===== src/rtl/qtable_pkg.sv =====
// rtl/qtable_pkg.sv - shared widths, packet-type codes and parser state encoding
package qtable_pkg;

    localparam int MEM_WIDTH  = 8;
    localparam int WORD_WIDTH = 16;
    localparam int PKT_LEN    = 10;

    localparam logic [2:0] PT_HELLO  = 3'd1;
    localparam logic [2:0] PT_JOIN   = 3'd2;
    localparam logic [2:0] PT_UPDATE = 3'd3;
    localparam logic [2:0] PT_DATA   = 3'd4;

    typedef enum logic [2:0] {
        S_HDR,
        S_BODY,
        S_CSUM,
        S_ISSUE,
        S_WAIT
    } state_e;

    function automatic logic type_ok(input logic [2:0] t);
        return (t >= PT_HELLO) && (t <= PT_DATA);
    endfunction

endpackage


===== src/rtl/qtable_sat_counter.sv =====
// rtl/qtable_sat_counter.sv - saturating event counter, holds at all-ones
module qtable_sat_counter #(
    parameter int W = 16
) (
    input  logic         clk,
    input  logic         rst,
    input  logic         inc,
    output logic [W-1:0] count
);

    logic [W-1:0] count_q, count_d;

    always_comb begin
        count_d = count_q;
        if (inc && (count_q != {W{1'b1}}))
            count_d = count_q + W'(1);
    end

    always_ff @(posedge clk or posedge rst) begin
        if (rst)
            count_q <= '0;
        else
            count_q <= count_d;
    end

    assign count = count_q;

endmodule


===== src/rtl/qtable_pkt_parser.sv =====
// rtl/qtable_pkt_parser.sv - byte-stream packet parser feeding the Q-table updater
module qtable_pkt_parser
    import qtable_pkg::*;
#(
    parameter int BYTE_W  = MEM_WIDTH,
    parameter int WORD_W  = WORD_WIDTH,
    parameter int TIMEOUT = 255,
    parameter int CNT_W   = 16
) (
    input  logic              clk,
    input  logic              rst,
    input  logic              in_valid,
    input  logic [BYTE_W-1:0] in_data,
    output logic              in_ready,
    output logic [WORD_W-1:0] fSourceID,
    output logic [WORD_W-1:0] fClusterID,
    output logic [WORD_W-1:0] fEnergyLeft,
    output logic [WORD_W-1:0] fQValue,
    output logic [2:0]        fPacketType,
    output logic              upd_en,
    input  logic              upd_done,
    output logic [CNT_W-1:0]  pkt_count,
    output logic [CNT_W-1:0]  drop_count,
    output logic              err_flag
);

    localparam int FIELD_W  = 4 * WORD_W;
    localparam int LAST_IDX = PKT_LEN - 2;
    localparam int GAP_W    = $clog2(TIMEOUT + 1);

    state_e              state_q, state_d;
    logic [BYTE_W-1:0]   csum_q, csum_d;
    logic [2:0]          type_q, type_d;
    logic [3:0]          idx_q, idx_d;
    logic [FIELD_W-1:0]  body_q, body_d;
    logic [GAP_W-1:0]    gap_q, gap_d;
    logic [WORD_W-1:0]   src_q, src_d, clu_q, clu_d, en_q, en_d, qv_q, qv_d;
    logic [2:0]          ptype_q, ptype_d;
    logic                err_q, err_d;
    logic                timed_out, accept, pkt_inc, drop_inc;

    // The abort cycle also closes in_ready so a byte landing on it is not consumed.
    assign timed_out = (gap_q == GAP_W'(TIMEOUT));
    assign in_ready  = (state_q == S_HDR) ||
                       (((state_q == S_BODY) || (state_q == S_CSUM)) && !timed_out);
    assign accept    = in_valid && in_ready;
    assign upd_en    = (state_q == S_ISSUE);

    always_comb begin
        state_d  = state_q;
        csum_d   = csum_q;
        type_d   = type_q;
        idx_d    = idx_q;
        body_d   = body_q;
        gap_d    = gap_q;
        src_d    = src_q;
        clu_d    = clu_q;
        en_d     = en_q;
        qv_d     = qv_q;
        ptype_d  = ptype_q;
        err_d    = err_q;
        pkt_inc  = 1'b0;
        drop_inc = 1'b0;
        unique case (state_q)
            S_HDR: begin
                if (accept) begin
                    csum_d  = in_data;
                    type_d  = in_data[2:0];
                    idx_d   = 4'd1;
                    gap_d   = '0;
                    state_d = S_BODY;
                end
            end
            S_BODY, S_CSUM: begin
                if (timed_out) begin
                    drop_inc = 1'b1;
                    err_d    = 1'b1;
                    state_d  = S_HDR;
                end else if (!accept) begin
                    gap_d = gap_q + GAP_W'(1);
                end else if (state_q == S_BODY) begin
                    gap_d  = '0;
                    csum_d = csum_q ^ in_data;
                    body_d = {body_q[FIELD_W-BYTE_W-1:0], in_data};
                    idx_d  = idx_q + 4'd1;
                    if (idx_q == 4'(LAST_IDX))
                        state_d = S_CSUM;
                end else begin
                    gap_d = '0;
                    if ((in_data != csum_q) || !type_ok(type_q)) begin
                        drop_inc = 1'b1;
                        err_d    = 1'b1;
                        state_d  = S_HDR;
                    end else begin
                        src_d   = body_q[FIELD_W-1 -: WORD_W];
                        clu_d   = body_q[FIELD_W-WORD_W-1 -: WORD_W];
                        en_d    = body_q[2*WORD_W-1 -: WORD_W];
                        qv_d    = body_q[WORD_W-1:0];
                        ptype_d = type_q;
                        state_d = S_ISSUE;
                    end
                end
            end
            S_ISSUE: begin
                pkt_inc = 1'b1;
                state_d = S_WAIT;
            end
            S_WAIT: begin
                if (upd_done)
                    state_d = S_HDR;
            end
            default: state_d = S_HDR;
        endcase
    end

    always_ff @(posedge clk or posedge rst) begin
        if (rst) begin
            state_q <= S_HDR;
            csum_q  <= '0;
            type_q  <= '0;
            idx_q   <= '0;
            body_q  <= '0;
            gap_q   <= '0;
            src_q   <= '0;
            clu_q   <= '0;
            en_q    <= '0;
            qv_q    <= '0;
            ptype_q <= '0;
            err_q   <= 1'b0;
        end else begin
            state_q <= state_d;
            csum_q  <= csum_d;
            type_q  <= type_d;
            idx_q   <= idx_d;
            body_q  <= body_d;
            gap_q   <= gap_d;
            src_q   <= src_d;
            clu_q   <= clu_d;
            en_q    <= en_d;
            qv_q    <= qv_d;
            ptype_q <= ptype_d;
            err_q   <= err_d;
        end
    end

    qtable_sat_counter #(.W(CNT_W)) u_pkt_cnt (
        .clk   (clk),
        .rst   (rst),
        .inc   (pkt_inc),
        .count (pkt_count)
    );

    qtable_sat_counter #(.W(CNT_W)) u_drop_cnt (
        .clk   (clk),
        .rst   (rst),
        .inc   (drop_inc),
        .count (drop_count)
    );

    assign fSourceID   = src_q;
    assign fClusterID  = clu_q;
    assign fEnergyLeft = en_q;
    assign fQValue     = qv_q;
    assign fPacketType = ptype_q;
    assign err_flag    = err_q;

endmodule


===== config.mk =====
export PLATFORM = ihp-sg13g2
export DESIGN_NAME = qtable_pkt_parser
export DESIGN_NICKNAME = d
export VERILOG_FILES = /design/src/rtl/qtable_pkg.sv /design/src/rtl/qtable_sat_counter.sv /design/src/rtl/qtable_pkt_parser.sv
export SDC_FILE = /design/constraint.sdc
export NUM_CORES = 1
export LEC_CHECK = 0
export ABC_CLOCK_PERIOD_IN_PS = 4000
export BUFFER_PORTS_ARGS = -buffer_cell sg13g2_buf_4
export CELL_PAD_IN_SITES_DETAIL_PLACEMENT = 1
export CELL_PAD_IN_SITES_GLOBAL_PLACEMENT = 1
export CORE_MARGIN = 20
export CORE_UTILIZATION = 48
export CTS_CLUSTER_SIZE = 5
export DETAILED_ROUTE_END_ITERATION = 10
export MAX_ROUTING_LAYER = Metal4
export PLACE_DENSITY = 0.9
export SYNTH_ARGS = -nofsm -noshare
export SYNTH_HDL_FRONTEND = slang
export SYNTH_HIERARCHICAL = 1
export SYNTH_SLANG_ARGS = --single-unit

===== constraint.sdc =====
create_clock -name clk -period 4 [get_ports clk]
set_input_delay 0.4 -clock clk [delete_from_list [all_inputs] [get_ports clk]]
set_output_delay 0.4 -clock clk [all_outputs]
set_load 0.05 [all_outputs]

==> flow_metrics.tcl, run 1 <==
set metrics [dict create \
    outcome "complete, but fails checks" \
    failed_checks "fanout limit" \
    drv_fanout 1 \
    drc_errors 0 \
    number_of_cell_instances_on_the_worst_register_to_register_path 7 \
    ctsLongestPathBuffers 3 \
    worst_r2r_startpoint "csum_q[1]$_DFFE_PP0P_" \
    final-hold-violation-count 0 \
    drt-initial-drc-count 247 \
    rsz0062_at_grt "false" \
    post-synth-top-area-fraction_pct 62.4 \
    critPathCapture "in_ready" \
    wl_per_cell_um 35.4 \
    die_width_um 216 \
    synth_nets 638 \
    post_synth_inst_count 626 \
    critPathSlowestCell "sg13g2_nor2_1" \
    path_delay_family "buffers and inverters" \
    syn2layout_area_growth_pct 20.5 \
    clockRootBuffer "sg13g2_buf_8" \
    cp-startpoint "gap_q[0]$_DFFE_PP0P_" \
    crit-reg2reg-capture "fEnergyLeft[14]$_DFFE_PP0P_" \
    first_pass_grt_wire_length_um 45100 \
    global_route.overflow_total 0 \
    gp_routability_congestion 0.660 \
    critical_path_buf_inv_count 4 \
    detailedRoute.firstPassIterationCount 4 \
    regToRegSetupSlack_ps 1850 \
    power.net_switching_mw 1.42 \
    power_frac_clock_pct 28.1 \
    maxClockFrequency_mhz 457 \
    max_slew_margin_pct 75.8 \
    finalSetupTns_ps 0 \
    cap_violations 0 \
    floorplan.rows 45 \
    timing_worst_setup_path_type "register to output pin" \
    portBuffers 113 \
    cpMostUsedCell "sg13g2_buf_1" \
    synth_seq_cells 190 \
    cp_slowest_stage_delay_ps 270 \
    antenna_left 0 \
    die_height_um 216 \
    period_minus_slack_ps 2190 \
    route.vias.total 5559 \
    layout_commonest_cell "sg13g2_dfrbpq_1" \
    powerDensity_nw_per_um2 350 \
    required_ps 3600 \
    post_cts_resized 0 \
    n_tap_cell 0 \
    layout.cell_area.non_filler_sq_um 18000 \
    clock_sinks 190 \
    ctsHoldBuffers 0 \
    post-cts-setup-buffers 0 \
    period_share_pct 54.7 \
    preCtsSetupSlack_ps 1570 \
    p_int_mw 4.88 \
    synth_top_cell_by_area "sg13g2_dfrbpq_1" \
    numCtsBuffers 49 \
    post_synth.cell_area_avg_sq_um 23.8 \
    netlist_top_cells_area "sg13g2_dfrbpq_1 (62%), sg13g2_mux2_1 (17%), sg13g2_a21oi_1 (2.6%), sg13g2_xnor2_1 (1.9%), sg13g2_o21ai_1 (1.9%)" \
    dpl-instance-area_sq_um 16500 \
    post-layout-total-power_mw 6.30 \
    post_synth_num_cell_types 30 \
    start_util_pct 49.9 \
    synth-seq-area-share_pct 62.4 \
    finalMaxSlewViolations 0 \
    wirelength_um 28900 \
    core_region_sq_um 29900 \
    worst_slew_pin_slew_ps 607 \
    critPathMaxFanout 8 \
    number_of_h_tree_branching_levels 5 \
    grt.total_usage_pct 11.5 \
    antennaDiodeCount 0 \
    startpoint_class_of_the_critical_path "register" \
    syn_area_sq_um 14900 \
    worstSkewPairLatency_ps 370 \
    comb_power_share_pct 16.2 \
    power.share.switching_pct 22.6 \
    highest_count_cells_in_the_layout_ignoring_fill_and_taps "sg13g2_dfrbpq_1 (190), sg13g2_mux2_1 (143), sg13g2_buf_4 (113), sg13g2_buf_1 (59), sg13g2_a21oi_1 (42)" \
    finalSetupViolCount 0 \
    tritoncts "done" \
    final_net_count 828 \
    die-area_sq_um 46800 \
    post-route-worst-setup-slack_ps 1810 \
    worst-path-stages 7 \
    post_drt_via_cell_ratio 6.81 \
    design.portCount 114 \
    vdd.ir_drop.worst_mv 4.83 \
    timing.critical_path.to_type "output pin" \
    worst_ep_arrival_time_ps 1790 \
    drive_above_1_share_pct 20.2 \
    final.setup_skew_ps 8.19 \
    seq_power_share_pct 55.6 \
    cellLeakagePower_nw 815 \
    timing.critical_path.cells "and4_1 > buf_1 > a221oi_1 > buf_1 > nor2_1 > inv_1 > buf_4" \
    post-dp-hpwl_um 20900 \
    holdCritPathClass "input port to register" \
    initial_antenna_violation_count 0 \
    clk_transition_reported_paths_ps 30 \
    first_global_vias 5926 \
    yosys_warnings 5 \
    grt_max_degree 17 \
    fin_worst_hold_slack_ps 232 \
]
## cells in the mapped netlist, drive strengths merged
| cell type | n |
|---|---|
| dfrbpq | 190 |
| mux2 | 143 |
| a21oi | 42 |
| buf | 33 |
| o21ai | 31 |
| nand2 | 25 |
| nand3 | 24 |
| nand4 | 22 |
| xnor2 | 20 |
| nor2 | 19 |
| inv | 15 |
| nor3 | 10 |
| nor2b | 9 |
| a21o | 8 |
| and2 | 8 |
| nand2b | 8 |
| a221oi | 4 |
| and3 | 3 |
| or2 | 3 |
| a22oi | 2 |
| and4 | 2 |
| nor4 | 2 |
| or3 | 2 |
| xor2 | 1 |
## final cells by class
| type | count | area, sq um |
|---|---|---|
| fill | 1695 | 11900 |
| sequential | 190 | 9310 |
| multi-input combinational | 388 | 5000 |
| timing repair buffer | 172 | 2070 |
| clock buffer | 49 | 1500 |
| inverter | 15 | 81.6 |
| clock inverter | 2 | 10.9 |
## through the flow
| step | std cells | util [%] |
|---|---|---|
| floorplan | 626 | - |
| global placement | 765 | 55.1 |
| detailed placement | 765 | 55.1 |
| CTS | 816 | 60.1 |
| global route | 816 | 60.1 |
| finish | 816 | 60.1 |
## cells by family after synthesis
kind of cell / Yosys count / synth area share (%)
compound gates: 87 / 5.66
xor+xnor: 21 / 2.04
buf+inv: 48 / 4.04
flops: 190 / 62.4
mux: 143 / 17.4
simple gates: 137 / 8.41
## worst min-delay path by stage
stage | startpoint | end | slack (ps) | depth (start not counted)
final | in_data[6] | csum_q[6]$_DFFE_PP0P_ | 230 | 3
after global routing | in_data[6] | csum_q[6]$_DFFE_PP0P_ | 200 | 3
after CTS | in_data[6] | csum_q[6]$_DFFE_PP0P_ | 210 | 3
after detailed placement | gap_q[3]$_DFFE_PP0P_ | gap_q[3]$_DFFE_PP0P_ | 300 | 1
after global placement | gap_q[3]$_DFFE_PP0P_ | gap_q[3]$_DFFE_PP0P_ | 290 | 1
after floorplan | gap_q[3]$_DFFE_PP0P_ | gap_q[3]$_DFFE_PP0P_ | 270 | 1
## tightest hold or removal path: cells and delay by family
kind                   cells  cell delay (ps)
buffers and inverters      1               70
AO/OA/AOI/OAI              2              100
## power by group through the flow
stage / Sequential (mW) / Combinational (mW) / Clock [mW]
after floorplan: 3.53 / 0.662 / 0
after global placement: 3.49 / 0.956 / 0
after detailed placement: 3.52 / 1.01 / 0
after CTS: 3.51 / 1.03 / 1.79
after global routing: 3.55 / 1.10 / 1.87
final: 3.50 / 1.02 / 1.77
## flip-flops by register name, indices dropped and copies added (netlist names)
| signal | count |
|---|---|
| body_q | 64 |
| csum_q | 8 |
| err_flag | 1 |
| fClusterID | 16 |
| fEnergyLeft | 16 |
| fPacketType | 3 |
| fQValue | 16 |
| fSourceID | 16 |
| gap_q | 8 |
| idx_q | 4 |
| state_q | 3 |
| type_q | 3 |
| u_drop_cnt/count | 16 |
| u_pkt_cnt/count | 16 |
## metal layers
metal | track usage, % | part of all wire [%] | routed length, um | up-vias
Metal5 | - | 0 | 0 | -
Metal4 | 0 | 0.92 | 265 | 0
Metal3 | 11.2 | 38 | 11100 | 61
Metal2 | 23.3 | 61 | 17500 | 2732
Metal1 | - | - | - | 2766
Power figures use the tool's default switching activity.
==> run 2: changes to the inputs <==
ABC_CLOCK_PERIOD_IN_PS = 2200   (was 4000)
clock period = 2.2 ns   (was 4 ns; I/O delays follow)
==> run 2 against run 1 <==
Compared with the run above:
- the run still ends with fanout limit unresolved
- via count grew 0.54%
- clock power grew 83%
- global-route usage grew 0.28 points
- wire length grew 1.9%
- sequential share of layout area shrank 0.37 points
- highest routed layer unchanged
==> flow_metrics.tcl, run 2 (same netlist as run 1, synthesis figures left out) <==
set metrics [dict create \
    drt-initial-drc-count 285 \
    required_ps 2440 \
    power.share.switching_pct 22.8 \
    seq_power_share_pct 55.4 \
    finalMaxSlewViolations 0 \
    path_delay_family "simple AND/OR/NAND/NOR gates" \
    highest_count_cells_in_the_layout_ignoring_fill_and_taps "sg13g2_dfrbpq_1 (190), sg13g2_mux2_1 (143), sg13g2_buf_4 (117), sg13g2_buf_1 (54), sg13g2_a21oi_1 (42)" \
    n_tap_cell 0 \
    final-hold-violation-count 0 \
    worstSkewPairLatency_ps 380 \
    layout_commonest_cell "sg13g2_dfrbpq_1" \
    maxClockFrequency_mhz 511 \
    first_pass_grt_wire_length_um 46100 \
    tritoncts "done" \
    grt_max_degree 17 \
    numCtsBuffers 49 \
    detailedRoute.firstPassIterationCount 4 \
    timing.critical_path.to_type "register" \
    start_util_pct 49.9 \
    ctsLongestPathBuffers 3 \
    critPathMaxFanout 6 \
    post_cts_resized 0 \
    post-cts-setup-buffers 0 \
    finalSetupTns_ps 0 \
    die_height_um 216 \
    post-dp-hpwl_um 21400 \
    clk_transition_reported_paths_ps 30 \
    comb_power_share_pct 16.4 \
    cap_violations 0 \
    global_route.overflow_total 0 \
    power_frac_clock_pct 28.2 \
    grt.total_usage_pct 11.8 \
    clock_sinks 190 \
    power.net_switching_mw 2.62 \
    startpoint_class_of_the_critical_path "register" \
    core_region_sq_um 29900 \
    design.portCount 114 \
    first_global_vias 6015 \
    failed_checks "fanout limit" \
    initial_antenna_violation_count 0 \
    post-layout-total-power_mw 11.5 \
    ctsHoldBuffers 0 \
    worst_slew_pin_slew_ps 376 \
    number_of_h_tree_branching_levels 5 \
    antennaDiodeCount 0 \
    outcome "complete, but fails checks" \
    timing_worst_setup_path_type "register to register" \
    die-area_sq_um 46800 \
    vdd.ir_drop.worst_mv 6.29 \
    critical_path_buf_inv_count 1 \
    period_share_pct 89.0 \
    critPathSlowestCell "sg13g2_nand4_1" \
    route.vias.total 5589 \
    p_int_mw 8.87 \
    wirelength_um 29400 \
    die_width_um 216 \
    final_net_count 835 \
    antenna_left 0 \
    drc_errors 0 \
    cellLeakagePower_nw 813 \
    drv_fanout 1 \
    rsz0062_at_grt "false" \
    final.setup_skew_ps 8.46 \
    post_drt_via_cell_ratio 6.79 \
    registers.top_by_ff_count "body_q" \
    cp_slowest_stage_delay_ps 250 \
    period_minus_slack_ps 1960 \
    drive_above_1_share_pct 21.7 \
    floorplan.rows 45 \
    wl_per_cell_um 35.7 \
    syn2layout_area_growth_pct 21.4 \
    gp_routability_congestion 0.663 \
    max_slew_margin_pct 85.0 \
    powerDensity_nw_per_um2 635 \
    largest_reg_flops 64 \
    clockRootBuffer "sg13g2_buf_8" \
    holdCritPathClass "input port to register" \
    finalSetupViolCount 0 \
    timing.critical_path.cells "nand2b_1 > nor2_1 > o21ai_1 > o21ai_1 > nand4_1 > nor2_2 > buf_1 > nand4_1 > xnor2_1" \
    worst_ep_arrival_time_ps 2200 \
    portBuffers 113 \
    fill_cells 1667 \
]
-- run 2: changes by cell type in the layout (fill, tap and decap cells not counted) --
cell / previous run / this run
sg13g2_buf_4: 113 / 117
sg13g2_nor2_2: 2 / 3
sg13g2_buf_1: 59 / 54
sg13g2_inv_1: 17 / 16
sg13g2_buf_8: 33 / 35
sg13g2_nor2_1: 17 / 16
sg13g2_inv_2: 0 / 1
sg13g2_buf_2: 0 / 6
-- run 2: cell type report --
type	count	area (sq um)	share of cell area (%)
Inverter	15	83.5	0.461
Sequential cell	190	9310	51.4
Clock buffer	49	1500	8.31
Timing Repair Buffer	179	2190	12.1
Multi-Input combinational cell	388	5000	27.6
Clock inverter	2	10.9	0.0602
-- run 2: per-layer routing --
| layer | routed length (um) | track usage [%] | part of all wire [%] | vias up |
|---|---|---|---|---|
| Metal5 | 0 | - | 0 | - |
| Metal4 | 619 | 0.271 | 2.1 | 0 |
| Metal3 | 11400 | 11.4 | 39 | 96 |
| Metal2 | 17400 | 23.6 | 59 | 2711 |
| Metal1 | - | - | - | 2782 |
-- run 2: path summary, 6_finish.rpt --
path | depth (start not counted) | slack, ps | to | start
worst min-delay path | 2 | 60 | body_q[6]$_DFFE_PP0P_ | in_data[6]
min in group asynchronous | 2 | 100 | u_pkt_cnt/count[15]$_DFFE_PP0P_ | rst
max in group asynchronous | 5 | 1330 | fSourceID[2]$_DFFE_PP0P_ | rst
worst max register to register | 9 | 240 | u_drop_cnt/count[10]$_DFFE_PP0P_ | state_q[0]$_DFFE_PP0P_
worst max-delay path | 9 | 240 | u_drop_cnt/count[10]$_DFFE_PP0P_ | state_q[0]$_DFFE_PP0P_
worst min register to register | 2 | 310 | csum_q[3]$_DFFE_PP0P_ | csum_q[3]$_DFFE_PP0P_
-- run 2: power groups by stage --
stage          combinational (mW)  sequential, mW  clock [mW]
3_5_place_dp                 1.85            6.40           0
5_1_grt                      2.04            6.46        3.42
2_1_floorplan                1.20            6.40           0
3_3_place_gp                 1.75            6.34           0
4_1_cts                      1.89            6.38        3.27
6_report                     1.89            6.37        3.24
-- run 2: through the flow --
stage / instances / utilization, % / hold slack (ps) / setup WS [ps] / area [sq um]
floorplan: 626 / - / 269 / 381 / 14900
global placement: 772 / 55.5 / 286 / 378 / 16600
detailed placement: 772 / 55.5 / 303 / 317 / 16600
CTS: 823 / 60.6 / 40.8 / 135 / 18100
global route: 823 / 60.6 / 34.6 / 70.0 / 18100
finish: 823 / 60.6 / 59.2 / 243 / 18100
==> run 3: changes to the inputs <==
ABC_CLOCK_PERIOD_IN_PS = 2500   (was 2200)
BUFFER_PORTS_ARGS = -buffer_cell sg13g2_buf_2   (was -buffer_cell sg13g2_buf_4)
CORE_UTILIZATION = 52   (was 48)
PLACE_DENSITY = 0.95   (was 0.9)
clock period = 2.5 ns   (was 2.2 ns; I/O delays follow)
==> run 3 against run 2 <==
Compared with the run above:
- global-route usage increased by 0.63 points
- via count increased by 1.4%
- final area decreased by 3.8%
- clock skew increased by 0.63 ps
- combinational power shrank 14%
- critical path depth grew 1
- sequential power decreased by 12%
- count of clock-buffer cells in the layout is the same
- utilization rose by 1.4 points
- die area shrank 6.3%
- sequential cell count unchanged
- worst hold slack gained 48 ps
- the flow still finishes with violations (fanout limit)
- critical endpoint unchanged
==> flow_metrics.tcl, run 3 (same netlist as run 1, synthesis figures left out) <==
set metrics [dict create \
    antenna_left 0 \
    post-dp-hpwl_um 21800 \
    final-hold-violation-count 0 \
    number_of_cell_instances_on_the_worst_register_to_register_path 10 \
    registers.top_by_ff_count "body_q" \
    gp_routability_congestion 0.664 \
    drive_above_1_share_pct 20.2 \
    grt_max_degree 17 \
    tritoncts "done" \
    holdCritPathClass "input port to register" \
    period_share_pct 88.2 \
    first_pass_grt_wire_length_um 45300 \
    worst_slew_pin_slew_ps 344 \
    outcome "complete, but fails checks" \
    timing.critical_path.to_type "register" \
    post_cts_resized 0 \
    detailedRoute.firstPassIterationCount 4 \
    route.vias.total 5667 \
    worstSkewPairLatency_ps 380 \
    post_drt_via_cell_ratio 6.89 \
    max_slew_margin_pct 86.3 \
    die-area_sq_um 43800 \
    portBuffers 113 \
    rsz0062_at_grt "false" \
    period_minus_slack_ps 2200 \
    powerDensity_nw_per_um2 577 \
    layout_commonest_cell "sg13g2_dfrbpq_1" \
    vdd.ir_drop.worst_mv 6.37 \
    drt-initial-drc-count 362 \
    worst_ep_arrival_time_ps 2450 \
    final.setup_skew_ps 9.09 \
    start_util_pct 53.0 \
    required_ps 2740 \
    cellLeakagePower_nw 720 \
    worst_r2r_startpoint "state_q[0]$_DFFE_PP0P_" \
    clk_transition_reported_paths_ps 30 \
    startpoint_class_of_the_critical_path "register" \
    ctsLongestPathBuffers 3 \
    hp-start "in_data[3]" \
    wl_per_cell_um 35.6 \
    ctsHoldBuffers 0 \
    first_global_vias 6072 \
    core_region_sq_um 28100 \
    global_route.overflow_total 0 \
    finalSetupViolCount 0 \
    number_of_h_tree_branching_levels 5 \
    post-cts-setup-buffers 0 \
    finalMaxSlewViolations 0 \
    finalSetupTns_ps 0 \
    maxClockFrequency_mhz 454 \
    critPathMaxFanout 8 \
    clockRootBuffer "sg13g2_buf_8" \
    final_net_count 835 \
    design.portCount 114 \
    n_tap_cell 0 \
    drv_fanout 1 \
    wirelength_um 29300 \
    worstHoldEndpoint "csum_q[3]$_DFFE_PP0P_" \
    syn2layout_area_growth_pct 16.8 \
    floorplan.rows 44 \
    largest_reg_flops 64 \
    highest_count_cells_in_the_layout_ignoring_fill_and_taps "sg13g2_dfrbpq_1 (190), sg13g2_mux2_1 (143), sg13g2_buf_2 (113), sg13g2_buf_1 (66), sg13g2_a21oi_1 (42)" \
    clock_sinks 190 \
    grt.total_usage_pct 12.4 \
    initial_antenna_violation_count 0 \
    die_width_um 209 \
    cap_violations 0 \
    regToRegSetupSlack_ps 300 \
    drc_errors 0 \
    crit-reg2reg-capture "u_drop_cnt/count[10]$_DFFE_PP0P_" \
    holdPathStages 3 \
    failed_checks "fanout limit" \
    timing_worst_setup_path_type "register to register" \
    antennaDiodeCount 0 \
    die_height_um 209 \
    final_core_util_pct 61.9 \
    numCtsBuffers 49 \
]
[run 3: worst max path at each step]
stage	start	endpoint	cells after the start
after global routing	state_q[0]$_DFFE_PP0P_	u_drop_cnt/count[10]$_DFFE_PP0P_	10
after floorplan	rst	body_q[0]$_DFFE_PP0P_	1
after CTS	state_q[0]$_DFFE_PP0P_	u_drop_cnt/count[10]$_DFFE_PP0P_	10
after global placement	in_data[2]	fSourceID[3]$_DFFE_PP0P_	8
final	state_q[0]$_DFFE_PP0P_	u_drop_cnt/count[10]$_DFFE_PP0P_	10
after detailed placement	state_q[0]$_DFFE_PP0P_	u_drop_cnt/count[9]$_DFFE_PP0P_	10
[run 3: where the power goes]
| part | switching [mW] | internal (mW) |
|---|---|---|
| registers | 0.453 | 5.14 |
| clock network | 0.935 | 1.90 |
| logic | 0.914 | 0.703 |
[run 3: cell type report]
class	count	area [sq um]
flip-flops and latches	190	9310
clock inverters	2	10.9
fillers	1594	10700
inverters	15	83.5
multi-input cells	388	5000
clock buffers	49	1500
repair buffers	179	1500
[run 3: stage by stage]
stage | cells | power, mW | hold WS [ps] | setup slack, ps | instance area [sq um]
after floorplan | 626 | 6.69 | 269 | 671 | 14900
after global placement | 772 | 7.05 | 273 | 578 | 15900
after detailed placement | 772 | 7.20 | 291 | 402 | 15900
after CTS | 823 | 10.1 | 94.6 | 348 | 17400
after global routing | 823 | 10.4 | 93.2 | 132 | 17400
final | 823 | 10.0 | 108 | 296 | 17400
[run 3: worst max-delay path: stages (launching register included)]
cell and delay (ps):
sg13g2_dfrbpq_1 200, sg13g2_buf_1 200, sg13g2_nand2b_1 220, sg13g2_nor2_1 280, sg13g2_o21ai_1 120, sg13g2_o21ai_1 160
sg13g2_nand4_1 290, sg13g2_nor2_2 170, sg13g2_buf_1 160, sg13g2_nand4_1 150, sg13g2_xnor2_1 130
[run 3: metal layers]
layer / wire [um] / global-route usage (%)
Metal2: 17500 / 25.0
Metal3: 11300 / 12.0
Metal4: 558 / 0.222
Metal5: 0 / -
